`src/rtl/reg_write_sequencer.sv`:
```
// reg_write_sequencer
// Four-state instruction sequencer for the 8-bit CPU register file port side.
// It accepts one 32-bit instruction in IDLE and latches the fields it needs.
// In DECODE it registers the read/write addresses and ALU controls.
// In EXEC those controls are held while the register file and ALU settle.
// In WB it issues a single write strobe, or flags an unknown opcode as illegal.
// Every output is registered except READY, which is decoded from the state.

module reg_write_sequencer (
    input  logic        CLK,
    input  logic        RESET,
    input  logic [31:0] INSTRUCTION,
    input  logic        INSTR_VALID,
    output logic        READY,
    output logic [7:0]  PC,
    output logic [2:0]  READREG1,
    output logic [2:0]  READREG2,
    output logic [2:0]  WRITEREG,
    output logic        WRITEENABLE,
    output logic [2:0]  ALUOP,
    output logic [7:0]  IMMEDIATE,
    output logic        IMMSEL,
    output logic        NEGSEL,
    output logic        ILLEGAL,
    output logic [15:0] RETIRED
);

    typedef enum logic [1:0] {
        S_IDLE   = 2'd0,
        S_DECODE = 2'd1,
        S_EXEC   = 2'd2,
        S_WB     = 2'd3
    } state_t;

    localparam logic [2:0] ALU_FORWARD = 3'b000;
    localparam logic [2:0] ALU_ADD     = 3'b001;
    localparam logic [2:0] ALU_AND     = 3'b010;
    localparam logic [2:0] ALU_OR      = 3'b011;

    // Decoded control bundle: {legal, aluop[2:0], immsel, negsel}
    typedef struct packed {
        logic       legal;
        logic [2:0] aluop;
        logic       immsel;
        logic       negsel;
    } ctrl_t;

    state_t      r_state;
    logic [7:0]  r_opcode;
    logic [2:0]  r_dest;
    logic [2:0]  r_src1;
    logic [7:0]  r_src2;
    logic        r_legal;
    logic [7:0]  r_pc;
    logic [2:0]  r_readreg1;
    logic [2:0]  r_readreg2;
    logic [2:0]  r_writereg;
    logic        r_writeenable;
    logic [2:0]  r_aluop;
    logic [7:0]  r_immediate;
    logic        r_immsel;
    logic        r_negsel;
    logic        r_illegal;
    logic [15:0] r_retired;

    ctrl_t       w_ctrl;
    logic        w_unused_fields;

    // Opcode decode. Unknown opcodes get loadi-style controls but are not legal,
    // so no write-back happens for them.
    function automatic ctrl_t f_decode(input logic [7:0] opcode);
        ctrl_t c;
        c = '{legal: 1'b0, aluop: ALU_FORWARD, immsel: 1'b1, negsel: 1'b0};
        case (opcode)
            8'h00: c = '{legal: 1'b1, aluop: ALU_FORWARD, immsel: 1'b1, negsel: 1'b0};
            8'h01: c = '{legal: 1'b1, aluop: ALU_FORWARD, immsel: 1'b0, negsel: 1'b0};
            8'h02: c = '{legal: 1'b1, aluop: ALU_ADD,     immsel: 1'b0, negsel: 1'b0};
            8'h03: c = '{legal: 1'b1, aluop: ALU_ADD,     immsel: 1'b0, negsel: 1'b1};
            8'h04: c = '{legal: 1'b1, aluop: ALU_AND,     immsel: 1'b0, negsel: 1'b0};
            8'h05: c = '{legal: 1'b1, aluop: ALU_OR,      immsel: 1'b0, negsel: 1'b0};
            default: c = '{legal: 1'b0, aluop: ALU_FORWARD, immsel: 1'b1, negsel: 1'b0};
        endcase
        return c;
    endfunction

    // Decode the latched opcode so the input bus may change after acceptance
    always_comb begin
        w_ctrl = f_decode(r_opcode);
    end

    // Upper bits of the register fields are architecturally ignored
    assign w_unused_fields = ^{INSTRUCTION[23:19], INSTRUCTION[15:11]};

    // Sequencer state, instruction latch and all registered outputs.
    // The reset is asynchronous, so an in-flight write strobe drops immediately.
    always_ff @(posedge CLK or negedge RESET) begin
        if (!RESET) begin
            r_state       <= S_IDLE;
            r_opcode      <= 8'h00;
            r_dest        <= 3'd0;
            r_src1        <= 3'd0;
            r_src2        <= 8'h00;
            r_legal       <= 1'b0;
            r_pc          <= 8'h00;
            r_readreg1    <= 3'd0;
            r_readreg2    <= 3'd0;
            r_writereg    <= 3'd0;
            r_writeenable <= 1'b0;
            r_aluop       <= ALU_FORWARD;
            r_immediate   <= 8'h00;
            r_immsel      <= 1'b0;
            r_negsel      <= 1'b0;
            r_illegal     <= 1'b0;
            r_retired     <= 16'h0000;
        end else begin
            case (r_state)
                S_IDLE: begin
                    r_writeenable <= 1'b0;
                    r_illegal     <= 1'b0;
                    if (INSTR_VALID) begin
                        r_opcode <= INSTRUCTION[31:24];
                        r_dest   <= INSTRUCTION[18:16];
                        r_src1   <= INSTRUCTION[10:8];
                        r_src2   <= INSTRUCTION[7:0];
                        // 8-bit PC wraps naturally from 0xFC to 0x00
                        r_pc     <= r_pc + 8'd4;
                        r_state  <= S_DECODE;
                    end
                end
                S_DECODE: begin
                    r_readreg1  <= r_src1;
                    r_readreg2  <= r_src2[2:0];
                    r_writereg  <= r_dest;
                    r_immediate <= r_src2;
                    r_aluop     <= w_ctrl.aluop;
                    r_immsel    <= w_ctrl.immsel;
                    r_negsel    <= w_ctrl.negsel;
                    r_legal     <= w_ctrl.legal;
                    r_state     <= S_EXEC;
                end
                S_EXEC: begin
                    // Controls stay put; the write strobe or illegal flag
                    // becomes visible for exactly the WB cycle.
                    if (r_legal) begin
                        r_writeenable <= 1'b1;
                        r_retired     <= r_retired + 16'd1;
                    end else begin
                        r_illegal     <= 1'b1;
                    end
                    r_state <= S_WB;
                end
                S_WB: begin
                    r_writeenable <= 1'b0;
                    r_illegal     <= 1'b0;
                    r_state       <= S_IDLE;
                end
                default: begin
                    r_writeenable <= 1'b0;
                    r_illegal     <= 1'b0;
                    r_state       <= S_IDLE;
                end
            endcase
        end
    end

    assign READY       = (r_state == S_IDLE);
    assign PC          = r_pc;
    assign READREG1    = r_readreg1;
    assign READREG2    = r_readreg2;
    assign WRITEREG    = r_writereg;
    assign WRITEENABLE = r_writeenable;
    assign ALUOP       = r_aluop;
    assign IMMEDIATE   = r_immediate;
    assign IMMSEL      = r_immsel;
    assign NEGSEL      = r_negsel;
    assign ILLEGAL     = r_illegal;
    assign RETIRED     = r_retired;

endmodule

```
`config.mk`:
```
export PLATFORM = asap7
export DESIGN_NAME = reg_write_sequencer
export DESIGN_NICKNAME = d
export VERILOG_FILES = /design/src/rtl/reg_write_sequencer.sv
export SDC_FILE = /design/constraint.sdc
export NUM_CORES = 1
export LEC_CHECK = 0
export BUFFER_PORTS_ARGS = -buffer_cell BUFx2_ASAP7_75t_R
export CAP_MARGIN = 20
export CORE_ASPECT_RATIO = 1.2
export CORE_MARGIN = 1.5
export CORE_UTILIZATION = 54
export CORNER = TC
export DETAILED_ROUTE_END_ITERATION = 8
export GPL_ROUTABILITY_DRIVEN = 0
export PLACE_DENSITY = 0.78
export SYNTH_ARGS = -nofsm -noshare
export SYNTH_HDL_FRONTEND = slang
export SYNTH_SLANG_ARGS = --single-unit
```
`constraint.sdc`:
```
# times in ps, capacitances in fF
create_clock -name CLK -period 310 [get_ports CLK]
set_input_delay 15.5 -clock CLK [delete_from_list [all_inputs] [get_ports CLK]]
set_output_delay 15.5 -clock CLK [all_outputs]
set_load 1 [all_outputs]
```
**Word-level counts from Yosys, hierarchy flattened**

Index checks and enable logic that the tools add are counted.

- Register bits: 73
- Output and inout bits: 49
- Logic and storage cells: 45

- Add/subtract/negate cells: 2
- Equal/unequal tests: 11
- Muxes and demuxes: 7
- Reduce and logical (&&, ||, !) cells: 8

Operators with widths:

| operator | number |
|---|---|
| one-hot mux 6 bit (6 select lines) | 1 |
| adder 16 x 1 -> 16 bit (second input constant) | 1 |
| equality test 8 x 2 -> 1 bit (second input constant) | 2 |
| equality test 8 x 3 -> 1 bit (second input constant) | 2 |
| adder 8 x 3 -> 8 bit (second input constant) | 1 |
| equality test 8 x 1 -> 1 bit (second input constant) | 1 |
| zero test 8 bit | 1 |
| one-hot mux 2 bit (4 select lines) | 1 |
| AND reduction 2 bit | 4 |
| inequality test 2 bit (second input constant) | 3 |
| equality test 2 bit (second input constant) | 2 |
| one-hot mux 1 bit (2 select lines) | 2 |
| equality test 2 x 1 -> 1 bit (second input constant) | 1 |
| zero test 2 bit | 1 |
| two-way mux 1 bit | 2 |
| two-way mux 2 bit | 1 |
| nonzero test 2 bit | 1 |
| OR reduction 2 bit | 1 |

**Logic depth before layout (Yosys ltp)**

Gate-level depths: netlist (run 1).

- Word-level depth: 4
- Mapped depth: 6
- Depth with buffers taken out: 4

**Least setup slack after synthesis (run 1)**

Ideal clock, no wire load.

- Path kind: register -> register
- Start point: reg r_retired[2], in the netlist RETIRED[2]
- End point: reg r_retired[15], in the netlist RETIRED[15]
- Arrival time: 248.7 ps
- Data required time: 285.4 ps
- Setup slack: 36.6 ps
- Stages on the path, launching flop included: 6
- Buffers on the path: 1
- Period minus slack after synthesis: 273.4 ps
- Cell sequence: DFFASRHQNx1 > BUFx6f > OR4x1 > OR5x1 > OR5x1 > XNOR2x1

- Word-level cells in the longest chain between the ends: 1

RTL lines:

| what | RTL line | RTL |
|---|---|---|
| start, declared | 64 | `logic [15:0] r_retired;` |
| start signal, assigned | 146 | `r_retired <= r_retired + 16'd1;` |
| adder 16 x 1 -> 16 bit | 146 |  |

Every way passes these cells.
A chain may end at the register's enable or synchronous reset.

**Final worst setup path (run 1)**

- Start point: reg r_retired[1], in the netlist RETIRED[1]
- End point: reg r_retired[15], in the netlist RETIRED[15]

The elaborated chain is that of the path after synthesis.

==> results_dict.tcl, run 1 <==
set metrics [dict create \
    hold_path_class "in -> reg" \
    core.rowCount 36 \
    synthCells 281 \
    multi_input_area_um2 15.2 \
    port_buffers 70 \
    cp-start-kind "flip-flop" \
    netlist_area_um2 44.2 \
    cts.htree.levels 3 \
    path_clk_slew_ps 32 \
    synth_comb_area_leader "simple AND/OR/NAND/NOR gates" \
    report.power.total_uw 1050 \
    cp_data_required_time_ps 352 \
    placed_cell_area_um2 53.7 \
    fin_crit_sh_pct 86.5 \
    drt_iter0_drc 70 \
    fin_crit_ps 268 \
    yosys_most_used_dff "DFFASRHQNx1" \
    die_area_um2 145 \
    finalHoldViolCount 0 \
    ys_async_sr_fraction_pct 100 \
    vias 3171 \
    wl_m4_um 90 \
    cts_sinks 67 \
    grt_max_degree 68 \
    max_slew_margin_pct 63.6 \
    max_freq_mhz 3730 \
    die_x_um 11.3 \
    maxSlewViolCount 0 \
    drt_wl_total_um 866 \
    irDropWorstVdd_mv 4.48 \
    grt_pass1_wl_um 1320 \
    regArea_um2 25.4 \
    floorplan.initialDensity_pct 55.4 \
    yosysUniqueCellTypes 28 \
    worst_pin_slew_ps 116 \
    crit_arrival_ps 310 \
    yosysSeqAreaShare_pct 57.5 \
    pwr_density_cell_nw_per_um2 17400 \
    finalSetupTns_ps 0 \
    pin_count 84 \
    utilization_pct 75.4 \
    ys_warn_count 1 \
    layout.nets 520 \
    drt-m2-wl_um 280 \
    die_h_um 12.9 \
    end_kind "flip-flop" \
    synth_top_area_cell "DFFASRHQNx1" \
    cts_root_buffer "BUFx2" \
    syn_avg_cell_area_um2 0.157 \
    post_synth_and_or_nand_nor_area_fraction_pct 16.1 \
    grt_pass1_vias 2890 \
    overflow 0 \
    yosysTopAreaCellShare_pct 57.5 \
    yosysMostFrequentCell "DFFASRHQNx1" \
    power_leakage_uw 0.0409 \
    n_fill_cell 400 \
    design_area_um2 60.2 \
    core_area_um2 79.8 \
    layout-drive-gt1-share_pct 42.0 \
    ys_ff_latch 67 \
    rsz0062_at_grt "false" \
    synth_compound_area_share_pct 11.3 \
    finClkSkew_ps 7.14 \
    synth-xor-area-share_pct 7.03 \
    drt_pass1_iterations 3 \
    critPathKind "reg -> reg" \
    grt_use_total_pct 7.15 \
    drv_cap 0 \
    postCtsSetupBuffers 0 \
    netlist_top_cells_area "DFFASRHQNx1 58%, XNOR2x2 5.4%, AO21x1 5.2%" \
    antenna_cells 0 \
    timing.hold.ws_ps 4.21 \
    synth-adder-area-share_pct 0 \
    dpl.hpwl_um 574 \
    post_drt_wl_per_cell_um 1.54 \
    synth_commonest_cells "67 x DFFASRHQNx1, 46 x INVx1, 26 x AO21x1" \
    cts_tree "built" \
    cts_buffers 9 \
    syn_to_final_growth_pct 36.2 \
    clock_path_buffers 2 \
    drc 0 \
    m3_length_um 465 \
    status "complete, no violations" \
    setup_violations 0 \
    vias_per_cell 5.64 \
    ant_nets 0 \
    clock_latency_ps 63 \
    crit_fanout 6 \
]
==> metrics by stage <==
step | setup WS, ps | std cells
2_1_floorplan | 36.6 | 349
3_3_place_gp | 46.6 | 480
3_5_place_dp | 42.3 | 480
4_1_cts | 43.3 | 543
5_1_grt | 37.3 | 562
6_report | 41.9 | 562
==> metal layers <==
metal	vias up	global-route usage (%)	part of all wire [%]
M7	-	0	0
M6	0	0	0
M5	0	2.59	3.5
M4	50	3.19	10
M3	200	15.1	54
M2	1706	14.1	32
M1	1215	-	-
==> path summary, 6_finish.rpt <==
check / startpoint / endpoint / slack, ps / depth (start not counted)
setup / recovery: RETIRED[1]$_DFFE_PN0P_ / RETIRED[15]$_DFFE_PN0P_ / 42 / 4
hold / removal: INSTRUCTION[17] / r_dest[1]$_DFFE_PN0P_ / 4 / 4
min in group asynchronous: RESET / NEGSEL$_DFFE_PN0P_ / 18 / 5
max in group asynchronous: RESET / RETIRED[3]$_DFFE_PN0P_ / 251 / 5
hold reg to reg: IMMSEL$_DFFE_PN0P_ / IMMSEL$_DFFE_PN0P_ / 56 / 1
setup reg to reg: RETIRED[1]$_DFFE_PN0P_ / RETIRED[15]$_DFFE_PN0P_ / 42 / 4
==> layout make-up <==
type	count	area share, %
Tap cell	72	3.49
Timing Repair Buffer	143	17.8
Tie cell	70	5.09
Sequential cell	67	42.2
Multi-Input combinational cell	147	25.3
Clock buffer	16	2.71
Inverter	47	3.44
==> state kept, by name, summed over array words and instances, names as in the netlist <==
signal and cells:
ALUOP 2, ILLEGAL 1, IMMEDIATE 6, IMMSEL 1
NEGSEL 1, PC 6, READREG1 3, READREG2 2
RETIRED 16, WRITEENABLE 1, WRITEREG 3, r_dest 3
r_legal 1, r_opcode 8, r_src1 3, r_src2 8
r_state 2
==> cells in the final DEF (no fill, tap or decap), types with 3 or more instances in the layout <==
master / count
TIELOx1: 3
TIEHIx1: 67
DFFASRHQNx1: 67
OR2x2: 5
BUFx6f: 3
NOR2x1: 21
AND2x2: 8
NAND2x1: 17
BUFx3: 4
XNOR2x2: 15
OA21x2: 16
OR5x1: 5
OR3x1: 6
AO21x1: 26
BUFx2: 148
INVx1: 46
OR4x1: 9
XNOR2x1: 4
AND3x1: 4
==> where the power goes <==
| group | internal [uW] | total, uW | leakage (uW) | switching [uW] |
|---|---|---|---|---|
| Clock | 86.6 | 171 | 0.00191 | 84.8 |
| Combinational | 231 | 443 | 0.0279 | 211 |
| Sequential | 366 | 431 | 0.0111 | 65.0 |
| Total | 684 | 1050 | 0.0409 | 361 |
==> critical path, cell delays in order, from the launching register on <==
cell and delay (ps):
DFFASRHQNx1 69, OR4x1 41, OR5x1 65, OR5x1 58
XNOR2x1 15
==> cells by family after synthesis <==
group,count (synthesis)
flops,67
other cells,2
xor+xnor,19
buf+inv,65
compound gates,51
simple gates,77
==> what timing repair did <==
item,4_1_cts,5_1_grt
gates resized for setup,0,0
endpoints found under the hold margin,90,27
hold buffers,47,19
Note: power is estimated with default switching activity, not from simulation.
==> inputs of run 2 (changes only) <==
Clock period 310 ps to 270 ps, I/O delays scaled along.
==> results_dict.tcl, run 2 (synthesis results as in run 1) <==
set metrics [dict create \
    status "complete, no violations" \
    slowest_delay_ps 71 \
    die_area_um2 145 \
    irDropWorstVdd_mv 5.17 \
    critPathKind "reg -> reg" \
    clock_path_buffers 2 \
    vias_per_cell 5.61 \
    clock_latency_ps 63 \
    cp-start-kind "flip-flop" \
    finalSetupTns_ps 0 \
    wl_m4_um 79 \
    max_slew_margin_pct 62.0 \
    ant_nets 0 \
    crit_path_top_delay_cell "DFFASRHQNx1" \
    cts_tree "built" \
    design_area_um2 61.0 \
    antenna_cells 0 \
    crit_buf_inv 0 \
    placed_cell_area_um2 54.4 \
    crit_fanout 6 \
    multi_input_area_um2 15.2 \
    port_buffers 70 \
    path_cells "OR4x1 > OR5x1 > OR5x1 > XNOR2x1" \
    largest_register_ffs 16 \
    grt_pass1_vias 3118 \
    fin_ws_ps 9.31 \
    layout.nets 530 \
    overflow 0 \
    rsz0062_at_grt "false" \
    drc 0 \
    floorplan.initialDensity_pct 55.4 \
    drt_wl_total_um 872 \
    cts.htree.levels 3 \
    end_kind "flip-flop" \
    maxSlewViolCount 0 \
    max_freq_mhz 3840 \
    syn_to_final_growth_pct 38.2 \
    die_h_um 12.9 \
    power_leakage_uw 0.0425 \
    core_area_um2 79.8 \
    drt_pass1_iterations 3 \
    layout-drive-gt1-share_pct 43.2 \
    hold_path_class "in -> reg" \
    cts_buffers 9 \
    cts_resized 0 \
    cp_common_cell "OR5x1" \
    grt_max_degree 40 \
    cts_sinks 67 \
    finalHoldViolCount 0 \
    m3_length_um 455 \
    worst_pin_slew_ps 121 \
    place_ws_ps 12.5 \
    pwr_density_cell_nw_per_um2 20500 \
    fin_crit_sh_pct 96.6 \
    vias 3210 \
    crit_arrival_ps 305 \
    final_cell_mix "148 x BUFx2, 67 x DFFASRHQNx1, 67 x TIEHIx1" \
    cp_top_family "simple AND/OR/NAND/NOR gates" \
    drt-m2-wl_um 295 \
    path_clk_slew_ps 37 \
    grt_pass1_wl_um 1400 \
    die_x_um 11.3 \
    cp_data_required_time_ps 314 \
    drt_iter0_drc 80 \
    cts_root_buffer "BUFx2" \
    final_common_cell "BUFx2" \
    fin_crit_ps 261 \
    drv_cap 0 \
    post_drt_wl_per_cell_um 1.52 \
    finClkSkew_ps 6.93 \
    grt_use_total_pct 7.49 \
    regArea_um2 25.4 \
    n_fill_cell 371 \
    setup_violations 0 \
    dpl.hpwl_um 599 \
    pin_count 84 \
    core.rowCount 36 \
]
run 2: changes by cell type in the layout (fill, tap and decap cells not counted), sizes merged:
cell and delta:
BUF +6, INV +4
run 2: layer usage:
metal | part of all wire [%] | global-route usage, %
M6 | 0 | 0
M4 | 9.1 | 2.60
M5 | 4.8 | 3.01
M7 | 0 | 0
M2 | 34 | 14.9
M3 | 52 | 16.1
run 2: path summary, 6_finish.rpt:
check                                  startpoint                      end  slack, ps  cells after the start
max                        RETIRED[1]$_DFFE_PN0P_  RETIRED[15]$_DFFE_PN0P_          9                      4
min                                   INSTR_VALID  r_opcode[1]$_DFFE_PN0P_          2                      4
max reg2reg                RETIRED[1]$_DFFE_PN0P_  RETIRED[15]$_DFFE_PN0P_          9                      4
min reg2reg                    IMMSEL$_DFFE_PN0P_       IMMSEL$_DFFE_PN0P_         55                      1
max in group asynchronous                   RESET  WRITEREG[2]$_DFFE_PN0P_        201                      5
min in group asynchronous                   RESET    r_src2[7]$_DFFE_PN0P_         14                      5
run 2: cell type report:
type,instances,share of cell area [%]
Sequential cell,67,41.6
Multi-Input combinational cell,147,24.9
Timing Repair Buffer,153,19.0
Tie cell,70,5.02
Tap cell,72,3.44
Inverter,47,3.39
Clock buffer,12,2.08
Clock inverter,4,0.573
run 2: power by group:
| group | switching (uW) | internal, uW |
|---|---|---|
| clock | 108 | 87.0 |
| sequential | 71.0 | 420 |
| combinational | 259 | 308 |
run 2: per-stage QoR:
stage / cells / power [uW] / util, % / hold slack (ps)
floorplan: 349 / 871 / - / -7.66
global placement: 487 / 993 / 68.2 / 38.2
detailed placement: 487 / 1000 / 68.2 / 38.4
CTS: 572 / 1250 / 76.5 / 2.01
global route: 572 / 1300 / 76.5 / 1.01
finish: 572 / 1250 / 76.5 / 2.06
run 2: worst register-to-register path: stages, from the launching register on:
cell,delay [ps]
DFFASRHQNx1,71
OR4x1,41
OR5x1,59
OR5x1,59
XNOR2x1,15
run 2: repair_timing:
item                                   CTS  global route
hold buffers                            69             0
endpoints found under the hold margin   51             0
setup buffers                            0             0
==> inputs of run 3 (changes only) <==
Settings changed: BUFFER_PORTS_ARGS -buffer_cell BUFx2_ASAP7_75t_R to unset, CORE_UTILIZATION 54 to 62, DONT_BUFFER_PORTS set to 1, PLACE_DENSITY 0.78 to 0.77.
==> results_dict.tcl, run 3 (synthesis results as in run 1) <==
set metrics [dict create \
    status "complete, no violations" \
    grt_pass1_wl_um 1410 \
    timing.hold.ws_ps 4.56 \
    grt_max_degree 68 \
    grt_use_total_pct 8.57 \
    report.power.total_uw 1190 \
    reg2reg_depth 4 \
    drt_pass1_iterations 4 \
    layout-drive-gt1-share_pct 36.3 \
    worstSetupEndpoint "RETIRED[6]$_DFFE_PN0P_" \
    cp_common_cell "OR5x1" \
    hold_path_class "in -> reg" \
    vias_per_cell 6.00 \
    ant_nets 0 \
    r2r_slack_ps 7 \
    cts_tree "built" \
    clock_path_buffers 2 \
    pin_count 84 \
    max_slew_margin_pct 69.7 \
    crit_path_top_delay_cell "OR5x1" \
    cts_root_buffer "BUFx2" \
    vias 3073 \
    largest_register_ffs 16 \
    cp-startpoint "RETIRED[0]$_DFFE_PN0P_" \
    reg2reg_from "RETIRED[0]$_DFFE_PN0P_" \
    die_x_um 10.7 \
    cp-start-kind "flip-flop" \
    power_leakage_uw 0.0373 \
    cts_sinks 67 \
    worst_pin_slew_ps 97.1 \
    die_h_um 12.2 \
    cts.htree.levels 3 \
    finalSetupTns_ps 0 \
    setup_violations 0 \
    end_kind "flip-flop" \
    grt_pass1_vias 2860 \
    worstReg2RegEnd "RETIRED[6]$_DFFE_PN0P_" \
    clock_latency_ps 62 \
    finClkSkew_ps 6.19 \
    post_drt_wl_per_cell_um 1.75 \
    drc 0 \
    antenna_cells 0 \
    crit_fanout 8 \
    path_clk_slew_ps 32 \
    core_area_um2 68.3 \
    cp_data_required_time_ps 315 \
    drt_iter0_drc 90 \
    drt_wl_total_um 896 \
    pwr_density_cell_nw_per_um2 20900 \
    irDropWorstVdd_mv 6.32 \
    die_area_um2 131 \
    maxSlewViolCount 0 \
    rsz0062_at_grt "false" \
    finalHoldViolCount 0 \
    final_cell_mix "99 x BUFx2, 67 x DFFASRHQNx1, 67 x TIEHIx1" \
    final_common_cell "BUFx2" \
    critPathKind "reg -> reg" \
    dpl.hpwl_um 531 \
    fin_crit_sh_pct 97.4 \
    layout.nets 477 \
    drv_cap 0 \
    max_freq_mhz 3800 \
    path_cells "BUFx3 > OR5x1 > OR5x1 > XNOR2x2" \
    overflow 0 \
    floorplan.initialDensity_pct 64.6 \
    syn_to_final_growth_pct 29.0 \
    crit_arrival_ps 308 \
    slowest_delay_ps 71 \
    core.rowCount 33 \
    port_buffers 0 \
    fin_crit_ps 263 \
    cts_buffers 9 \
]
run 3: changes by cell type in the layout (fill, tap and decap cells not counted), sizes merged:
cell and change:
INV -4, BUF -50
run 3: what timing repair did:
item / CTS / global route
hold buffers: 83 / 7
setup endpoints to repair: 0 / 1
setup buffers: 0 / 1
endpoints found under the hold margin: 90 / 7
run 3: where the power goes:
group | total, uW | switching [uW] | leakage [uW] | internal (uW)
combinational | 499 | 247 | 0.0243 | 252
clock | 195 | 95.9 | 0.00191 | 99.0
sequential | 496 | 75.0 | 0.0111 | 421
run 3: final cells by class:
| type | instances | area, um2 |
|---|---|---|
| tie cells | 70 | 3.06 |
| well taps | 66 | 1.92 |
| flip-flops and latches | 67 | 25.4 |
| multi-input cells | 147 | 15.2 |
| clock buffers | 15 | 1.59 |
| inverters | 47 | 2.07 |
| repair buffers | 100 | 7.70 |
| fillers | 289 | 11.4 |
run 3: worst max-delay path, delay by kind of cell, from the launching register on:
family	cells	cell delay, ps
AND/OR/NAND/NOR	2	126
buffers and inverters	1	25
flip-flops	1	65
XOR/XNOR	1	30
run 3: metal layers:
metal | track usage (%) | routed length (um) | vias up
M6 | 0 | 0 | 0
M5 | 3.06 | 47 | 0
M1 | - | - | 1129
M4 | 4.29 | 103 | 61
M3 | 17.8 | 466 | 219
M2 | 16.9 | 278 | 1664
M7 | 0 | 0 | -
run 3: worst min-delay path by stage:
stage              startpoint                       to  cells after the start
5_1_grt        INSTRUCTION[2]    r_src2[2]$_DFFE_PN0P_                      4
2_1_floorplan           RESET     ALUOP[0]$_DFFE_PN0P_                      0
4_1_cts        INSTRUCTION[7]    r_src2[7]$_DFFE_PN0P_                      4
3_3_place_gp            RESET  WRITEREG[0]$_DFFE_PN0P_                      0
6_report          INSTR_VALID  r_opcode[1]$_DFFE_PN0P_                      4
3_5_place_dp            RESET  WRITEREG[0]$_DFFE_PN0P_                      0
run 3: stage by stage:
step | worst slack, ps | std cells | instance area (um2) | utilization (%)
finish | 6.95 | 512 | 56.9 | 83.4
global route | 0.864 | 512 | 56.9 | 83.4
CTS | 4.15 | 504 | 56.4 | 82.5
detailed placement | 6.94 | 406 | 48.5 | 71.0
global placement | 10.4 | 406 | 48.5 | 71.0
floorplan | 2.04 | 349 | 47.1 | -
